[src/rtl/seq_left_shifter.sv]
// seq_left_shifter
// Multi-cycle left shift / left rotate unit. One binary stage (WIDTH/2 ... 1)
// is resolved per clock, working on a single accumulator register.
//
// Ports
//   clk        system clock, rising edge
//   rst        synchronous active-high reset
//   start      request pulse, sampled only while idle
//   shift_rot  0 = logical left shift (zero fill), 1 = rotate left
//   r          shift amount, 0..WIDTH-1
//   x          operand
//   busy       operation in progress
//   done       one-cycle pulse, y valid
//   y          result, held until the next done
//   carry_out  (only with SEQ_SHL_CARRY_EN defined) last bit shifted out of
//              bit WIDTH-1; 0 when r = 0
//
// Optional feature macro: SEQ_SHL_CARRY_EN
module seq_left_shifter #(
  parameter int WIDTH = 32,
  parameter int SHW   = 5
) (
  input  logic             clk,
  input  logic             rst,
  input  logic             start,
  input  logic             shift_rot,
  input  logic [SHW-1:0]   r,
  input  logic [WIDTH-1:0] x,
  output logic             busy,
  output logic             done,
  output logic [WIDTH-1:0] y
`ifdef SEQ_SHL_CARRY_EN
  ,
  output logic             carry_out
`endif
);

  // Stage index only needs to address SHW stages.
  localparam int KW = (SHW > 1) ? $clog2(SHW) : 1;

  typedef enum logic {IDLE, SHIFT} state_t;

  state_t           state_q, state_d;
  logic [KW-1:0]    k_q, k_d;
  logic [WIDTH-1:0] acc_q, acc_d;
  logic [SHW-1:0]   r_q, r_d;
  logic             rot_q, rot_d;
  logic [WIDTH-1:0] y_q, y_d;
  logic             done_q, done_d;
`ifdef SEQ_SHL_CARRY_EN
  logic             cacc_q, cacc_d;
  logic             carry_out_q, carry_out_d;
`endif

  // Every stage result is precomputed from the accumulator; the active stage
  // is then picked by k. Each stage is a fixed-distance shift, so no barrel
  // shifter is built.
  logic [WIDTH-1:0] stage_res  [SHW];
  logic             stage_cout [SHW];

  generate
    for (genvar gi = 0; gi < SHW; gi++) begin : g_stage
      localparam int SH = 2 ** gi;
      assign stage_res[gi] = rot_q
          ? {acc_q[WIDTH-1-SH:0], acc_q[WIDTH-1:WIDTH-SH]}
          : {acc_q[WIDTH-1-SH:0], {SH{1'b0}}};
      // Last bit to leave the top when this stage applies.
      assign stage_cout[gi] = acc_q[WIDTH-SH];
    end
  endgenerate

  logic             apply;
  logic             last;
  logic [WIDTH-1:0] step_res;

  always_comb begin
    apply    = r_q[k_q];
    last     = (k_q == '0);
    step_res = apply ? stage_res[k_q] : acc_q;
  end

  // State register (plus datapath flops)
  always_ff @(posedge clk) begin
    if (rst) begin
      state_q <= IDLE;
      k_q     <= '0;
      acc_q   <= '0;
      r_q     <= '0;
      rot_q   <= 1'b0;
      y_q     <= '0;
      done_q  <= 1'b0;
`ifdef SEQ_SHL_CARRY_EN
      cacc_q      <= 1'b0;
      carry_out_q <= 1'b0;
`endif
    end else begin
      state_q <= state_d;
      k_q     <= k_d;
      acc_q   <= acc_d;
      r_q     <= r_d;
      rot_q   <= rot_d;
      y_q     <= y_d;
      done_q  <= done_d;
`ifdef SEQ_SHL_CARRY_EN
      cacc_q      <= cacc_d;
      carry_out_q <= carry_out_d;
`endif
    end
  end

  // Next-state logic
  always_comb begin
    state_d = state_q;
    case (state_q)
      IDLE:    if (start) state_d = SHIFT;
      SHIFT:   if (last)  state_d = IDLE;
      default: state_d = IDLE;
    endcase
  end

  // Datapath / output logic
  always_comb begin
    k_d    = k_q;
    acc_d  = acc_q;
    r_d    = r_q;
    rot_d  = rot_q;
    y_d    = y_q;
    done_d = 1'b0;
`ifdef SEQ_SHL_CARRY_EN
    cacc_d      = cacc_q;
    carry_out_d = carry_out_q;
`endif
    case (state_q)
      IDLE: begin
        if (start) begin
          acc_d = x;
          r_d   = r;
          rot_d = shift_rot;
          k_d   = KW'(SHW - 1);
`ifdef SEQ_SHL_CARRY_EN
          cacc_d = 1'b0;
`endif
        end
      end
      SHIFT: begin
        acc_d = step_res;
        k_d   = k_q - KW'(1);
`ifdef SEQ_SHL_CARRY_EN
        if (apply) cacc_d = stage_cout[k_q];
`endif
        if (last) begin
          y_d    = step_res;
          done_d = 1'b1;
`ifdef SEQ_SHL_CARRY_EN
          carry_out_d = cacc_d;
`endif
        end
      end
      default: ;
    endcase
  end

  assign busy = (state_q == SHIFT);
  assign done = done_q;
  assign y    = y_q;
`ifdef SEQ_SHL_CARRY_EN
  assign carry_out = carry_out_q;
`endif

endmodule

[config.mk]
export PLATFORM = ihp-sg13g2
export DESIGN_NAME = seq_left_shifter
export DESIGN_NICKNAME = d
export VERILOG_FILES = /design/src/rtl/seq_left_shifter.sv
export SDC_FILE = /design/constraint.sdc
export NUM_CORES = 1
export LEC_CHECK = 0
export BUFFER_PORTS_ARGS = -buffer_cell sg13g2_buf_4
export CAP_MARGIN = 20
export CORE_MARGIN = 17
export CORE_UTILIZATION = 51
export DETAILED_ROUTE_END_ITERATION = 8
export GPL_TIMING_DRIVEN = 0
export PLACE_DENSITY = 0.72
export SYNTH_ARGS = -nofsm -noshare
export SYNTH_HDL_FRONTEND = slang
export SYNTH_SLANG_ARGS = --single-unit
export TNS_END_PERCENT = 30
[constraint.sdc]
create_clock -name clk -period 1.6 [get_ports clk]
set_input_delay 0.08 -clock clk [delete_from_list [all_inputs] [get_ports clk]]
set_output_delay 0.08 -clock clk [all_outputs]
set_load 0.1 [all_outputs]
* Word level (Yosys, flattened, before mapping) *
Index checks and enable logic that the tools add are counted.

storage, ports and cells
  bits in latches = 0
  RAM bits = 0
  register bits = 75
  memories = 0
  bits in read-only memories = 0
  word-level logic and storage cells = 36

cells by class
  multiplexer cells = 19
  div/mod/pow operators = 0
  multiply operators = 0
  $add $sub $neg = 1
  shift-type cells = 0
  reductions and logical operators = 4
  $lt $le $gt $ge = 2
  bitwise gates (word level) = 2
  equal/unequal tests = 1

operators with widths
  operator                                            count
  2-to-1 mux 32 bit                                   4
  binary-select mux 32 bit (select 3 bit)             1
  one-hot mux 32 bit (2 select lines)                 1
  2-to-1 mux 16 bit                                   1
  2-to-1 mux 8 bit                                    1
  one-hot mux 3 bit (2 select lines)                  1
  2-to-1 mux 1 bit                                    5
  >= comparator 4 bit, second input constant          1
  < comparator 3 x 4 -> 1 bit, second input constant  1
  2-to-1 mux 4 bit                                    1
  NOT 3 -> 4 bit                                      1
  AND reduction 2 bit                                 2
  binary-select mux 1 bit (select 3 bit)              1
  zero test 3 bit                                     1
  2-to-1 mux 3 bit                                    1
  subtractor 3 x 1 -> 3 bit, second input constant    1
  2-to-1 mux 2 bit                                    1
  != test 2 bit, second input constant                1
  one-hot mux 1 bit (2 select lines)                  1
  OR reduction 2 bit                                  1
  NOT 1 bit                                           1

* Depth between registers and ports, before layout *
Gate-level depths: netlist of run 1.

  word-level depth = 6
  depth in mapped cells = 9

* Worst setup path after synthesis of run 1 *
Ideal clock, no wire load.

  path type = reg-to-reg
  start point = register state_q, in the netlist busy
  end point = register y_q[30], in the netlist y[30]
  period minus slack after synthesis = 1.317 ns
  setup slack = 0.283 ns
  cell stages (with the launch flop) = 9
  arrival = 1.190 ns
  library setup time = 0.127 ns
  buffers on the path = 3
  required time = 1.473 ns
  cell sequence = dfrbpq_1 > buf_1 > nand3_1 > nand2b_1 > buf_4 > inv_4 > buf_8 > o21ai_1 > o21ai_1

between the ends
  longest elaborated chain between the ends = 1

ends and longest elaborated chain
  what                           RTL line  source
  from (decl)                    43        state_t state_q, state_d;
  from (signal assigned)         97        state_q <= state_d;
  AND reduction 2 bit (no line)  n/a
  to (signal assigned)           102       y_q <= y_d;
  to (decl)                      48        logic [WIDTH-1:0] y_q, y_d;

Every way passes these cells.
A chain may end at the register's enable or synchronous reset.

* Worst setup path after layout of run 1 *
  start point = register k_q[0]
  end point = register y_q[6], in the netlist y[6]

between the ends
  longest elaborated chain between the ends = 5

ends and longest elaborated chain
  what                                                  RTL line  source
  from (decl)                                           44        logic [KW-1:0] k_q, k_d;
  from (signal assigned)                                98        k_q <= k_d;
  NOT 3 -> 4 bit (not written as such)                  79        step_res = apply ? stage_res[k_q] : acc_q;
  binary-select mux 32 bit (select 3 bit)               79
  2-to-1 mux 32 bit (not written as such) (2 in a row)  79
  2-to-1 mux 32 bit                                     79

Several ways; a longest one is shown, not always the timed one. The select of a mux whose other input is x is not followed.

==> results by group, run 1 <==
Synthesis
  – Register area share after synthesis: 0.384
  – Synth area leader: dfrbpq_1
  – Synth unique cells: 32
  – Synthesis-stage register bit count: 75
  – Top cells by area, synth: dfrbpq_1, o21ai_1, mux2_1
  – Cell Area, Synth: 9560 um^2
  – Ys Warns: 1
  – Instance count of the mapped netlist: approximately 640
  – Syn_area_per_cell: 15.0 um^2
  – Yosys top cell area share: 0.384

Worst hold path
  – Hold worst-path end: acc_q[15]
  – Min-delay src: x[15]
  – Hold/Removal Path Class: in -> reg
  – Hold depth: 5

Power and ir drop
  – Pleak: ~440 nW
  – Total power: 5.34 mW
  – Cell Pwr Density: between 400 and 500 nW/um^2
  – Peak supply drop: ~0.0055 V

Placement
  – Placed Cells: ~840
  – Placed Area: roughly 12,000 um^2
  – GPL Wtd Cong: roughly 0.54
  – PortBufs: 73
  – Final HPWL DP: between 20,000 and 25,000 um

GRT
  – Pin count of the biggest net entering global routing: 17
  – Gr ovfl total: 0
  – Tot GR Track Use: 0.124
  – First-pass GRT wire length: between 40,000 and 50,000 um
  – Vias in the first global route: between 5,000 and 6,000
  – Initial antenna violation count: 0

Floorplanning
  – Initial Util: 0.530
  – DIE HEIGHT: ~170 um
  – # rows: 35
  – I/O pin cnt: between 70 and 80
  – Full die area: a little under 30,000 um^2
  – Die extent in x: around 170 um
  – Tap cells: 0
  – Placeable Area: around 18,000 um^2

Drt
  – DRC violations left: 0
  – Via/cell ratio: around 6.5
  – Routed length per instance: around 30 um
  – Initial drt markers: ~520
  – Antenna Nets Post-Route: 0
  – Total number of vias: between 5,000 and 6,000
  – Routed wire length: about 27,000 um
  – DRT Pass-1 Iters: 5

Run status
  – Failing checks: max-fanout violations
  – Status: finished, violations left

Timing
  – Relative slew slack: 0.844
  – Setup Viol. Count Final: 0
  – Final Max Tran Viols: 0
  – Crit path time final: 1.54 ns
  – Fin Hold WS: ~0.034 ns
  – Max-fanout violation count: 1
  – Fin crit share: 0.960
  – Worst-Margin Slew: roughly 0.39 ns
  – Final hold violation count: 0
  – Worst Skew: 0.00749 ns
  – Max Freq: between 600 and 700 MHz

Clock tree
  – TritonCTS clock tree: built
  – Clock transition at path regs: around 0.040 ns
  – Worst skew pair latency: between 0.3 and 0.4 ns
  – CTS Buf Count: 17
  – Sink Count: 75
  – Longest Clk Path Bufs: 2
  – H-tree levels: 4
  – CTS root buf: buf_4

Finish
  – Nets@finish: 911
  – Layout filler cell count: around 930
  – Final core utilization: 0.678
  – Register area: 3680 um^2
  – Layout area overhead: 27.8%
  – Most common cell after layout, fill and taps aside: o21ai_1
  – N_diodes: 0
  – Ratio of cells with drive above 1 in the final layout: 0.176
  – Final Non-Filler Cells: roughly 870
  – Multi-input logic area: 4980 um^2
  – Most frequent cells in the layout: o21ai_1, nand2_1, buf_4, tiehi, dfrbpq_1
  – Fin area: ~12,000 um^2

Run
  – Max cap viols: 0

Critical path
  – Startpoint types: register
  – Worst path slowest cell: a221oi_1
  – Arrival time worst endpoint: 1.75 ns
  – CP Buf/Inv Count: 5
  – Crit Path Class: reg -> reg
  – CP cell instances: buf_4 > nor2b_2 > a22oi_1 > buf_4 > buf_2 > and2_1 > buf_4 > buf_2 > a221oi_1 > o21ai_1
  – Worst Path Required: between 1.5 and 2 ns
  – CP delay by family, top: buffers and inverters
  – Critical Path Sink Type: register
  – FF-to-FF path depth: 10
  – CP most frequent cell: buf_4
  – Peak per-stage delay on the critical path: roughly 0.21 ns
  – R2r startpoint: k_q[0]
  – Reg-to-reg setup timing slack: between 0.06 and 0.07 ns
  – Setup crit start: k_q[0]
  – Worst Path Max Fanout: 8
  – Reg-to-Reg End: y[6]
[power breakdown]
part,internal [mW],total [mW],switching (mW)
Clock,0.763,1.32,0.556
Combinational,0.517,1.26,0.746
Sequential,2.70,2.76,0.0617
Total,3.98,5.34,1.36
[synthesized netlist by cell type]
cell      instances
nor3_1            1
a21oi_1          37
nor2_2            2
mux4_1            7
a221oi_1         24
inv_1            24
nand3_1          15
o21ai_1         104
inv_4             1
buf_1            35
and2_1           10
tiehi             1
a22oi_1          26
nand3b_1          6
nor2b_1           9
buf_8             6
a21o_1            4
nand4_1           5
nor2b_2           1
nor4_1            2
buf_4             8
or2_1             1
nand2_2           1
nand2_1          90
buf_2            22
and3_1           26
or3_1             2
nand2b_1         17
dfrbpq_1         75
nor2_1           27
buf_16            1
mux2_1           48
[worst reg2reg max path: cells and delay by family (launching register included)]
| family | cells | stage delay [ns] |
|---|---|---|
| buffers and inverters | 5 | 0.52 |
| AO/OA/AOI/OAI | 3 | 0.41 |
| AND/OR/NAND/NOR | 2 | 0.29 |
| flip-flops | 1 | 0.17 |
[sequential cells by signal, indices dropped and copies added (netlist names)]
signal and flops:
r_q 5, k_q 3, done 1, y 32, rot_q 1, busy 1
acc_q 32
[metal layers]
layer,wire [um],vias to the layer above,track usage
Metal5,113,-,0
Metal4,2780,18,0.0189
Metal3,11200,344,0.188
Metal2,12500,2617,0.303
Metal1,-,2711,-
[per-stage QoR]
stage          worst slack, ns  setup TNS (ns)
2_1_floorplan            0.283               0
3_5_place_dp            -0.427           -7.99
5_1_grt              -0.000425       -0.000425
3_3_place_gp             0.282               0
4_1_cts                0.00554               0
6_report                0.0633               0
[cells by family after synthesis]
group,synth area share
AND/OR/NAND/NOR,0.197
multiplexers,0.119
other,0.000759
AO/OA/AOI/OAI,0.205
flip-flops,0.384
buffers and inverters,0.0939
[what timing repair did]
action	4_1_cts	5_1_grt
endpoints found under the hold margin	7	0
setup buffers	1	4
pin swaps	2	4
cloned	0	0
resized for setup	11	17
hold buffers	9	0
endpoints found under the setup margin	43	48
[area by class of cell]
cell class | instances | area share
clock buffers | 17 | 0.0321
repair buffers | 139 | 0.139
inverters | 25 | 0.0117
tie cells | 75 | 0.0445
multi-input cells | 465 | 0.408
flip-flops and latches | 75 | 0.301
clock inverters | 5 | 0.00223
plain buffers | 72 | 0.0623
[worst max-delay path by stage]
stage,endpoint,slack [ns],cells past startpoint
3_5_place_dp,acc_q[30],-0.43,12
5_1_grt,acc_q[21],-0.0004,11
2_1_floorplan,y[30],0.28,8
6_report,y[6],0.06,10
4_1_cts,acc_q[29],0.006,12
3_3_place_gp,acc_q[21],0.28,9
No activity file was read; power rests on OpenSTA's default activity.
==> run 2: changes to the inputs <==
--- a/config.mk
+++ b/config.mk
@@ -5,13 +5,14 @@
 export SDC_FILE = /design/constraint.sdc
 export NUM_CORES = 1
 export LEC_CHECK = 0
+export ABC_AREA = 1
 export BUFFER_PORTS_ARGS = -buffer_cell sg13g2_buf_4
 export CAP_MARGIN = 20
 export CORE_MARGIN = 17
-export CORE_UTILIZATION = 51
+export CORE_UTILIZATION = 59
 export DETAILED_ROUTE_END_ITERATION = 8
 export GPL_TIMING_DRIVEN = 0
-export PLACE_DENSITY = 0.72
+export PLACE_DENSITY = 0.83
 export SYNTH_ARGS = -nofsm -noshare
 export SYNTH_HDL_FRONTEND = slang
 export SYNTH_SLANG_ARGS = --single-unit
==> run 2 against run 1 <==
The run still ends with max-fanout violations unresolved. Routed wire length rose by 2.0%. Worst setup slack got worse by 0.041 ns. First-iteration DRC count rose by 58%. Synthesized cell count rose by 11%. Hold slack improved by 0.027 ns. Combinational power rose by 24%. Maximum frequency fell by 2.6%. Design area rose by 0.24%. Via count rose by 7.6%. Critical path type unchanged.
==> results by group, run 2 <==
Synthesis
  – Synth area leader: dfrbpq_1
  – Post-synth top cells: nand2_1, nand3_1, a21oi_1, dfrbpq_1, inv_1
  – Cell Area, Synth: 9120 um^2 (-4.7%)
  – Top cells by area, synth: dfrbpq_1, nand3_1, nand2_1
  – Register area share after synthesis: 0.403 (+0.0188)
  – Instance count of the mapped netlist: 709 (+11%)
  – Ys Warns: 1 (unchanged)
  – Synth unique cells: 23 (-28%)
  – Top-count cell post-synth: nand2_1
  – Synthesis-stage register bit count: 75 (unchanged)
  – Syn_area_per_cell: 12.9 um^2 (-14%)
  – Yosys top cell area share: 0.403 (+0.0188)
  – Main flop type after synthesis: dfrbpq_1

Drt
  – Metal4 wire len: 3610 um (+30%)
  – Initial drt markers: 815 (+58%)
  – Via/cell ratio: 6.31 (-3.1%)
  – Metal3 WL post-DR: 11,200 um (-0.51%)
  – WL Metal2: 11,800 um (-5.4%)
  – Antenna Nets Post-Route: 0 (unchanged)
  – Routed length per instance: 28.0 um (-8.2%)
  – DRC violations left: 0 (unchanged)
  – DRT Pass-1 Iters: 5 (unchanged)
  – Routed wire length: 27,100 um (+2.0%)
  – Total number of vias: 6,124 (+7.6%)

Floorplanning
  – Placeable Area: 15,000 um^2 (-17%)
  – # rows: 32 (-8.6%)
  – DIE HEIGHT: 158 um (-7.4%)
  – Initial Util: 0.609 (+0.0783)
  – I/O pin cnt: 75 (unchanged)
  – Full die area: 25,100 um^2 (-14%)
  – Tap cells: 0 (unchanged)
  – Die extent in x: 158 um (-7.4%)

Finish
  – Nets@finish: 1,008 (+11%)
  – Most frequent cells in the layout: nand2_1, nand3_1, buf_4, a21oi_1, inv_1
  – Layout area overhead: 34.4%
  – Final core utilization: 0.818 (+0.140)
  – Layout filler cell count: 628 (-33%)
  – Fin area: 12,300 um^2 (+0.24%)
  – Multi-input logic area: 4410 um^2 (-11%)
  – Ratio of cells with drive above 1 in the final layout: 0.154 (-0.0228)
  – N_diodes: 0 (unchanged)
  – Most common cell after layout, fill and taps aside: nand2_1
  – Register area: 3670 um^2 (about the same)

Timing
  – Relative slew slack: 0.863 (+0.0195)
  – Worst-Margin Slew: 0.343 ns (-0.0488 ns)
  – Final Max Tran Viols: 0 (unchanged)
  – Final hold violation count: 0 (unchanged)
  – Fin Hold WS: 0.0616 ns (+0.0271 ns)
  – Max Freq: 634 MHz (-2.6%)
  – RSZ-0062 raised after global routing: no
  – Worst Skew: 0.00838 ns (+0.000881 ns)
  – Setup Viol. Count Final: 0 (unchanged)
  – Crit path time final: 1.58 ns (+0.0415 ns)
  – Fin crit share: 0.986 (+0.0259)
  – Max-fanout violation count: 1 (unchanged)

Critical path
  – Worst Path Max Fanout: 8 (unchanged)
  – Arrival time worst endpoint: 1.78 ns (+0.03 ns)
  – Worst path slowest cell: dfrbpq_1
  – Crit Path Class: reg -> reg
  – CP cell instances: buf_8 > buf_4 > inv_2 > buf_4 > buf_4 > buf_8 > buf_4 > nand2_1 > nand3_1 > nand2_1 > nor2_1 > nor2b_1 > nand2_1 > nand3_1 > a21oi_1
  – Critical Path Sink Type: register
  – Startpoint types: register
  – CP most frequent cell: buf_4
  – Peak per-stage delay on the critical path: 0.19 ns (-0.02 ns)
  – Worst Path Required: 1.80 ns (about the same)

Run status
  – Failing checks: max-fanout violations
  – Status: finished, violations left

GRT
  – Pin count of the biggest net entering global routing: 17 (unchanged)
  – Initial antenna violation count: 0 (unchanged)
  – Tot GR Track Use: 0.149 (+0.0256)
  – First-pass GRT wire length: 41,400 um (+3.3%)
  – Gr ovfl total: 0 (unchanged)
  – Vias in the first global route: 6,054 (+9.3%)

Power and ir drop
  – Cell Pwr Density: 465 nW/um^2 (+6.5%)
  – Pleak: 265 nW (-39%)
  – Total power: 5.70 mW (+6.8%)
  – Peak supply drop: 0.0111 V (+100%)

Clock tree
  – Clock transition at path regs: 0.04 ns (about the same)
  – CTS root buf: buf_4
  – Sink Count: 75 (unchanged)
  – Worst skew pair latency: 0.34 ns (about the same)
  – TritonCTS clock tree: built
  – Longest Clk Path Bufs: 2 (unchanged)
  – H-tree levels: 4 (unchanged)
  – CTS Buf Count: 17 (unchanged)

Placement
  – GPL Wtd Cong: 0.612 (+13%)
  – Placed Area: 11,100 um^2 (-3.9%)
  – PortBufs: 74 (+1.4%)
  – Final HPWL DP: 21,500 um (+2.1%)

Run
  – Max cap viols: 0 (unchanged)

Worst hold path
  – Hold/Removal Path Class: in -> reg
==> run 2: critical path: cells and delay by family (launching register included) <==
| family | cells | cell delay (ns) |
|---|---|---|
| AND/OR/NAND/NOR | 7 | 0.51 |
| AO/OA/AOI/OAI | 1 | 0.11 |
| flip-flops | 1 | 0.19 |
| buffers and inverters | 7 | 0.63 |
==> run 2: cell families after synthesis <==
group / Yosys count / share of synthesized area
AOI/OAI and AO/OA: 160 / 0.166
and+or+nand+nor: 343 / 0.317
buffers and inverters: 130 / 0.113
other: 1 / 0.000796
DFF: 75 / 0.403
==> run 2: repair_timing <==
item,CTS,global route
setup buffers,1,1
endpoints found under the hold margin,40,0
pin swaps,1,2
resized for setup,8,18
endpoints found under the setup margin,52,48
hold buffers,39,0
==> run 2: per-stage QoR <==
step	TNS, ns	worst slack [ns]	instances
final	0	0.0218	970
after global routing	0	0.000789	970
after CTS	0	0.00343	969
after detailed placement	-6.05	-0.201	907
after global placement	0	0.340	857
after floorplan	0	0.356	783
==> run 2: layout make-up <==
class	instances	area share
Inverter	77	0.0361
Timing Repair Buffer	165	0.177
Tie cell	75	0.0444
Buffer	53	0.0483
Multi-Input combinational cell	503	0.360
Clock buffer	17	0.0320
Clock inverter	5	0.00222
Sequential cell	75	0.300
==> run 2: power breakdown <==
| group | internal, mW | switching (mW) | total, mW |
|---|---|---|---|
| clock | 0.763 | 0.547 | 1.31 |
| combinational | 0.567 | 0.994 | 1.56 |
| sequential | 2.74 | 0.0893 | 2.83 |
| total | 4.07 | 1.63 | 5.70 |
==> run 2: worst paths after layout <==
path              end  slack (ns)   start  depth (start not counted)
min reg2reg    r_q[1]        0.29  r_q[1]                          2
max reg2reg  acc_q[3]        0.02  k_q[0]                         15
min            r_q[4]        0.06   start                          4
max          acc_q[3]        0.02  k_q[0]                         15
==> run 2: routing by layer <==
metal	part of all wire	vias up	global-route usage
Metal1	-	2872	-
Metal2	0.43	2678	0.352
Metal3	0.41	515	0.226
Metal4	0.13	59	0.0306
Metal5	0.020	-	0.00535
==> run 3: changes to the inputs <==
--- a/config.mk
+++ b/config.mk
@@ -8,11 +8,13 @@
 export ABC_AREA = 1
 export BUFFER_PORTS_ARGS = -buffer_cell sg13g2_buf_4
 export CAP_MARGIN = 20
+export CELL_PAD_IN_SITES_DETAIL_PLACEMENT = 0
+export CELL_PAD_IN_SITES_GLOBAL_PLACEMENT = 1
 export CORE_MARGIN = 17
-export CORE_UTILIZATION = 59
+export CORE_UTILIZATION = 45
 export DETAILED_ROUTE_END_ITERATION = 8
 export GPL_TIMING_DRIVEN = 0
-export PLACE_DENSITY = 0.83
+export PLACE_DENSITY_LB_ADDON = 0.1
 export SYNTH_ARGS = -nofsm -noshare
 export SYNTH_HDL_FRONTEND = slang
 export SYNTH_SLANG_ARGS = --single-unit
==> run 3 against run 2 <==
The flow still finishes with violations (max-fanout violations). Total power increased by 15%. Worst setup slack improved by 0.060 ns. Clock skew up 0.0039 ns. Clock power increased by 66%. First-iteration DRC count fell by 35%. Utilization decreased by 19 points. Maximum frequency is 4.0% higher. Critical path type unchanged. Critical endpoint is now y[2].
==> results by group, run 3 (synthesized netlist as in run 2, its figures left out) <==
GRT
  – Metal4 Usage GRT: 0.0144 (-0.0162)
  – Vias in the first global route: 5,935 (-2.0%)
  – Metal2 usage: 0.285 (-0.0671)
  – GR Metal3 Demand/Resource: 0.205 (-0.0210)
  – Busiest grt layer: Metal2
  – Gr ovfl total: 0 (unchanged)
  – Tot GR Track Use: 0.124 (-0.0253)
  – Pin count of the biggest net entering global routing: 17 (unchanged)
  – Initial antenna violation count: 0 (unchanged)
  – First-pass GRT wire length: 42,600 um (+2.8%)

Floorplanning
  – Full die area: 31,100 um^2 (+24%)
  – # rows: 37 (+16%)
  – DIE HEIGHT: 176 um (+11%)
  – Initial Util: 0.460 (-0.148)
  – Die extent in x: 176 um (+11%)
  – I/O pin cnt: 75 (unchanged)
  – Placeable Area: 19,800 um^2 (+32%)
  – Tap cells: 0 (unchanged)

Finish
  – Register area: 3670 um^2 (unchanged)
  – Layout area overhead: 35.6%
  – Ratio of cells with drive above 1 in the final layout: 0.167 (+0.0134)
  – Most common cell after layout, fill and taps aside: nand2_1
  – Final core utilization: 0.624 (-0.194)
  – Fin area: 12,400 um^2 (+0.89%)
  – Layout filler cell count: 1,095 (+74%)
  – N_diodes: 0 (unchanged)
  – Multi-input logic area: 4440 um^2 (+0.62%)
  – Most frequent cells in the layout: nand2_1, nand3_1, buf_4, a21oi_1, inv_1
  – Nets@finish: 990 (-1.8%)

Critical path
  – Reg-to-reg setup timing slack: 0.08 ns (+0.06 ns)
  – Critical Path Sink Type: register
  – FF-to-FF path depth: 11 (-4)
  – Reg-to-Reg End: y[2]
  – R2r startpoint: k_q[0]
  – Worst Path Max Fanout: 8 (unchanged)
  – Arrival time worst endpoint: 1.68 ns (-0.10 ns)
  – Worst Path Required: 1.76 ns (-0.04 ns)
  – Startpoint types: register
  – Crit Path Class: reg -> reg

Power and ir drop
  – Clock power frac: 0.331 (+0.101)
  – Comb power frac: 0.236 (-0.038)
  – Switch share: 0.267 (-0.0187)
  – Sw power: 1.75 mW (+7.4%)
  – Sequential Power Share: 0.433 (-0.063)
  – Pint: 4.80 mW (+18%)
  – Pleak: 544 nW (+110%)
  – Peak supply drop: 0.0447 V (+300%)
  – Cell Pwr Density: 530 nW/um^2 (+14%)

Worst hold path
  – Hold depth: 3 (-1)
  – Hold/Removal Path Class: in -> reg
  – Min-delay src: x[3]
  – Hold worst-path end: acc_q[3]

Run status
  – Status: finished, violations left
  – Failing checks: max-fanout violations

Timing
  – Fin crit share: 0.949 (-0.0378)
  – Max Freq: 659 MHz (+4.0%)
  – Total Neg Setup Slack: 0 ns (unchanged)
  – RSZ-0062 raised after global routing: yes
  – Final Max Tran Viols: 0 (unchanged)
  – Fin Hold WS: 0.0128 ns (-0.0488 ns)
  – Worst Skew: 0.0123 ns (+0.00388 ns)
  – Crit path time final: 1.52 ns (-0.0604 ns)
  – Max-fanout violation count: 1 (unchanged)
  – Worst-Margin Slew: 0.365 ns (+0.0222 ns)
  – Final hold violation count: 0 (unchanged)
  – Setup Viol. Count Final: 0 (unchanged)
  – Relative slew slack: 0.854 (-0.00886)

Clock tree
  – Worst skew pair latency: 0.30 ns (-0.04 ns)
  – CTS Buf Count: 17 (unchanged)
  – TritonCTS clock tree: built
  – Longest Clk Path Bufs: 2 (unchanged)
  – Sink Count: 75 (unchanged)
  – CTS root buf: buf_8
  – H-tree levels: 4 (unchanged)
  – Clock transition at path regs: 0.03 ns (about the same)

Placement
  – Placed Area: 11,100 um^2 (unchanged)
  – Final HPWL DP: 23,200 um (+7.9%)
  – PortBufs: 74 (unchanged)
  – GPL Wtd Cong: 0.577 (-5.8%)

Drt
  – Total number of vias: 5,906 (-3.6%)
  – Routed length per instance: 29.7 um (+6.3%)
  – WL Metal2: 12,500 um (+6.0%)
  – Metal3 WL post-DR: 13,000 um (+16%)
  – Initial drt markers: 530 (-35%)
  – Antenna Nets Post-Route: 0 (unchanged)
  – DRC violations left: 0 (unchanged)
  – Routed wire length: 28,300 um (+4.3%)
  – DRT Pass-1 Iters: 5 (unchanged)
  – Metal4 wire len: 2480 um (-31%)
  – Via/cell ratio: 6.20 (-1.7%)

Run
  – Max cap viols: 0 (unchanged)
==> run 3: power groups by stage <==
stage | clock, mW | combinational, mW | sequential, mW
CTS | 2.20 | 1.48 | 2.83
finish | 2.17 | 1.55 | 2.84
detailed placement | 0 | 1.44 | 2.85
global placement | 0 | 1.36 | 2.85
global route | 2.28 | 1.66 | 2.85
floorplan | 0 | 0.769 | 3.02
==> run 3: critical path: stages, from the launching register on <==
cell,delay [ns]
dfrbpq_1,0.18
buf_8,0.07
buf_4,0.09
nor2_2,0.08
nand2_1,0.12
nor2_2,0.08
inv_1,0.08
nor2_2,0.10
buf_2,0.15
buf_2,0.18
nand3_1,0.17
o21ai_1,0.07
==> run 3: area by class of cell <==
type,instances,area share
multi-input combinational,503,0.359
timing repair buffer,147,0.153
clock buffer,17,0.0606
inverter,77,0.0358
sequential,75,0.297
clock inverter,5,0.00220
tie,75,0.0440
buffer,53,0.0478
==> run 3: metrics by stage <==
stage	total power [mW]	worst slack (ns)	std cells
detailed placement	4.29	-0.250	907
CTS	6.51	-0.000116	946
global route	6.79	-0.0172	952
floorplan	3.78	0.356	783
global placement	4.21	0.275	857
finish	6.55	0.0822	952
==> run 3: how the worst max path moves through the flow <==
stage / from / endpoint / slack, ns / cells past startpoint
after floorplan: busy / acc_q[10] / 0.36 / 6
after global placement: k_q[0] / y[9] / 0.27 / 9
after detailed placement: k_q[0] / y[30] / -0.25 / 13
after CTS: k_q[0] / y[30] / -0.0001 / 13
after global routing: k_q[0] / y[2] / -0.02 / 11
final: k_q[0] / y[2] / 0.08 / 11
==> run 3: layer usage <==
metal,share of wire,vias to the layer above
Metal3,0.46,339
Metal1,-,2834
Metal5,0.012,-
Metal2,0.44,2692
Metal4,0.088,41
==> run 3: what timing repair did <==
| item | 4_1_cts | 5_1_grt |
|---|---|---|
| endpoints found under the setup margin | 54 | 57 |
| hold endpoints to repair | 17 | 4 |
| gates resized for setup | 13 | 25 |
| pin swaps | 1 | 3 |
| setup buffers | 0 | 2 |
| hold buffers | 17 | 4 |
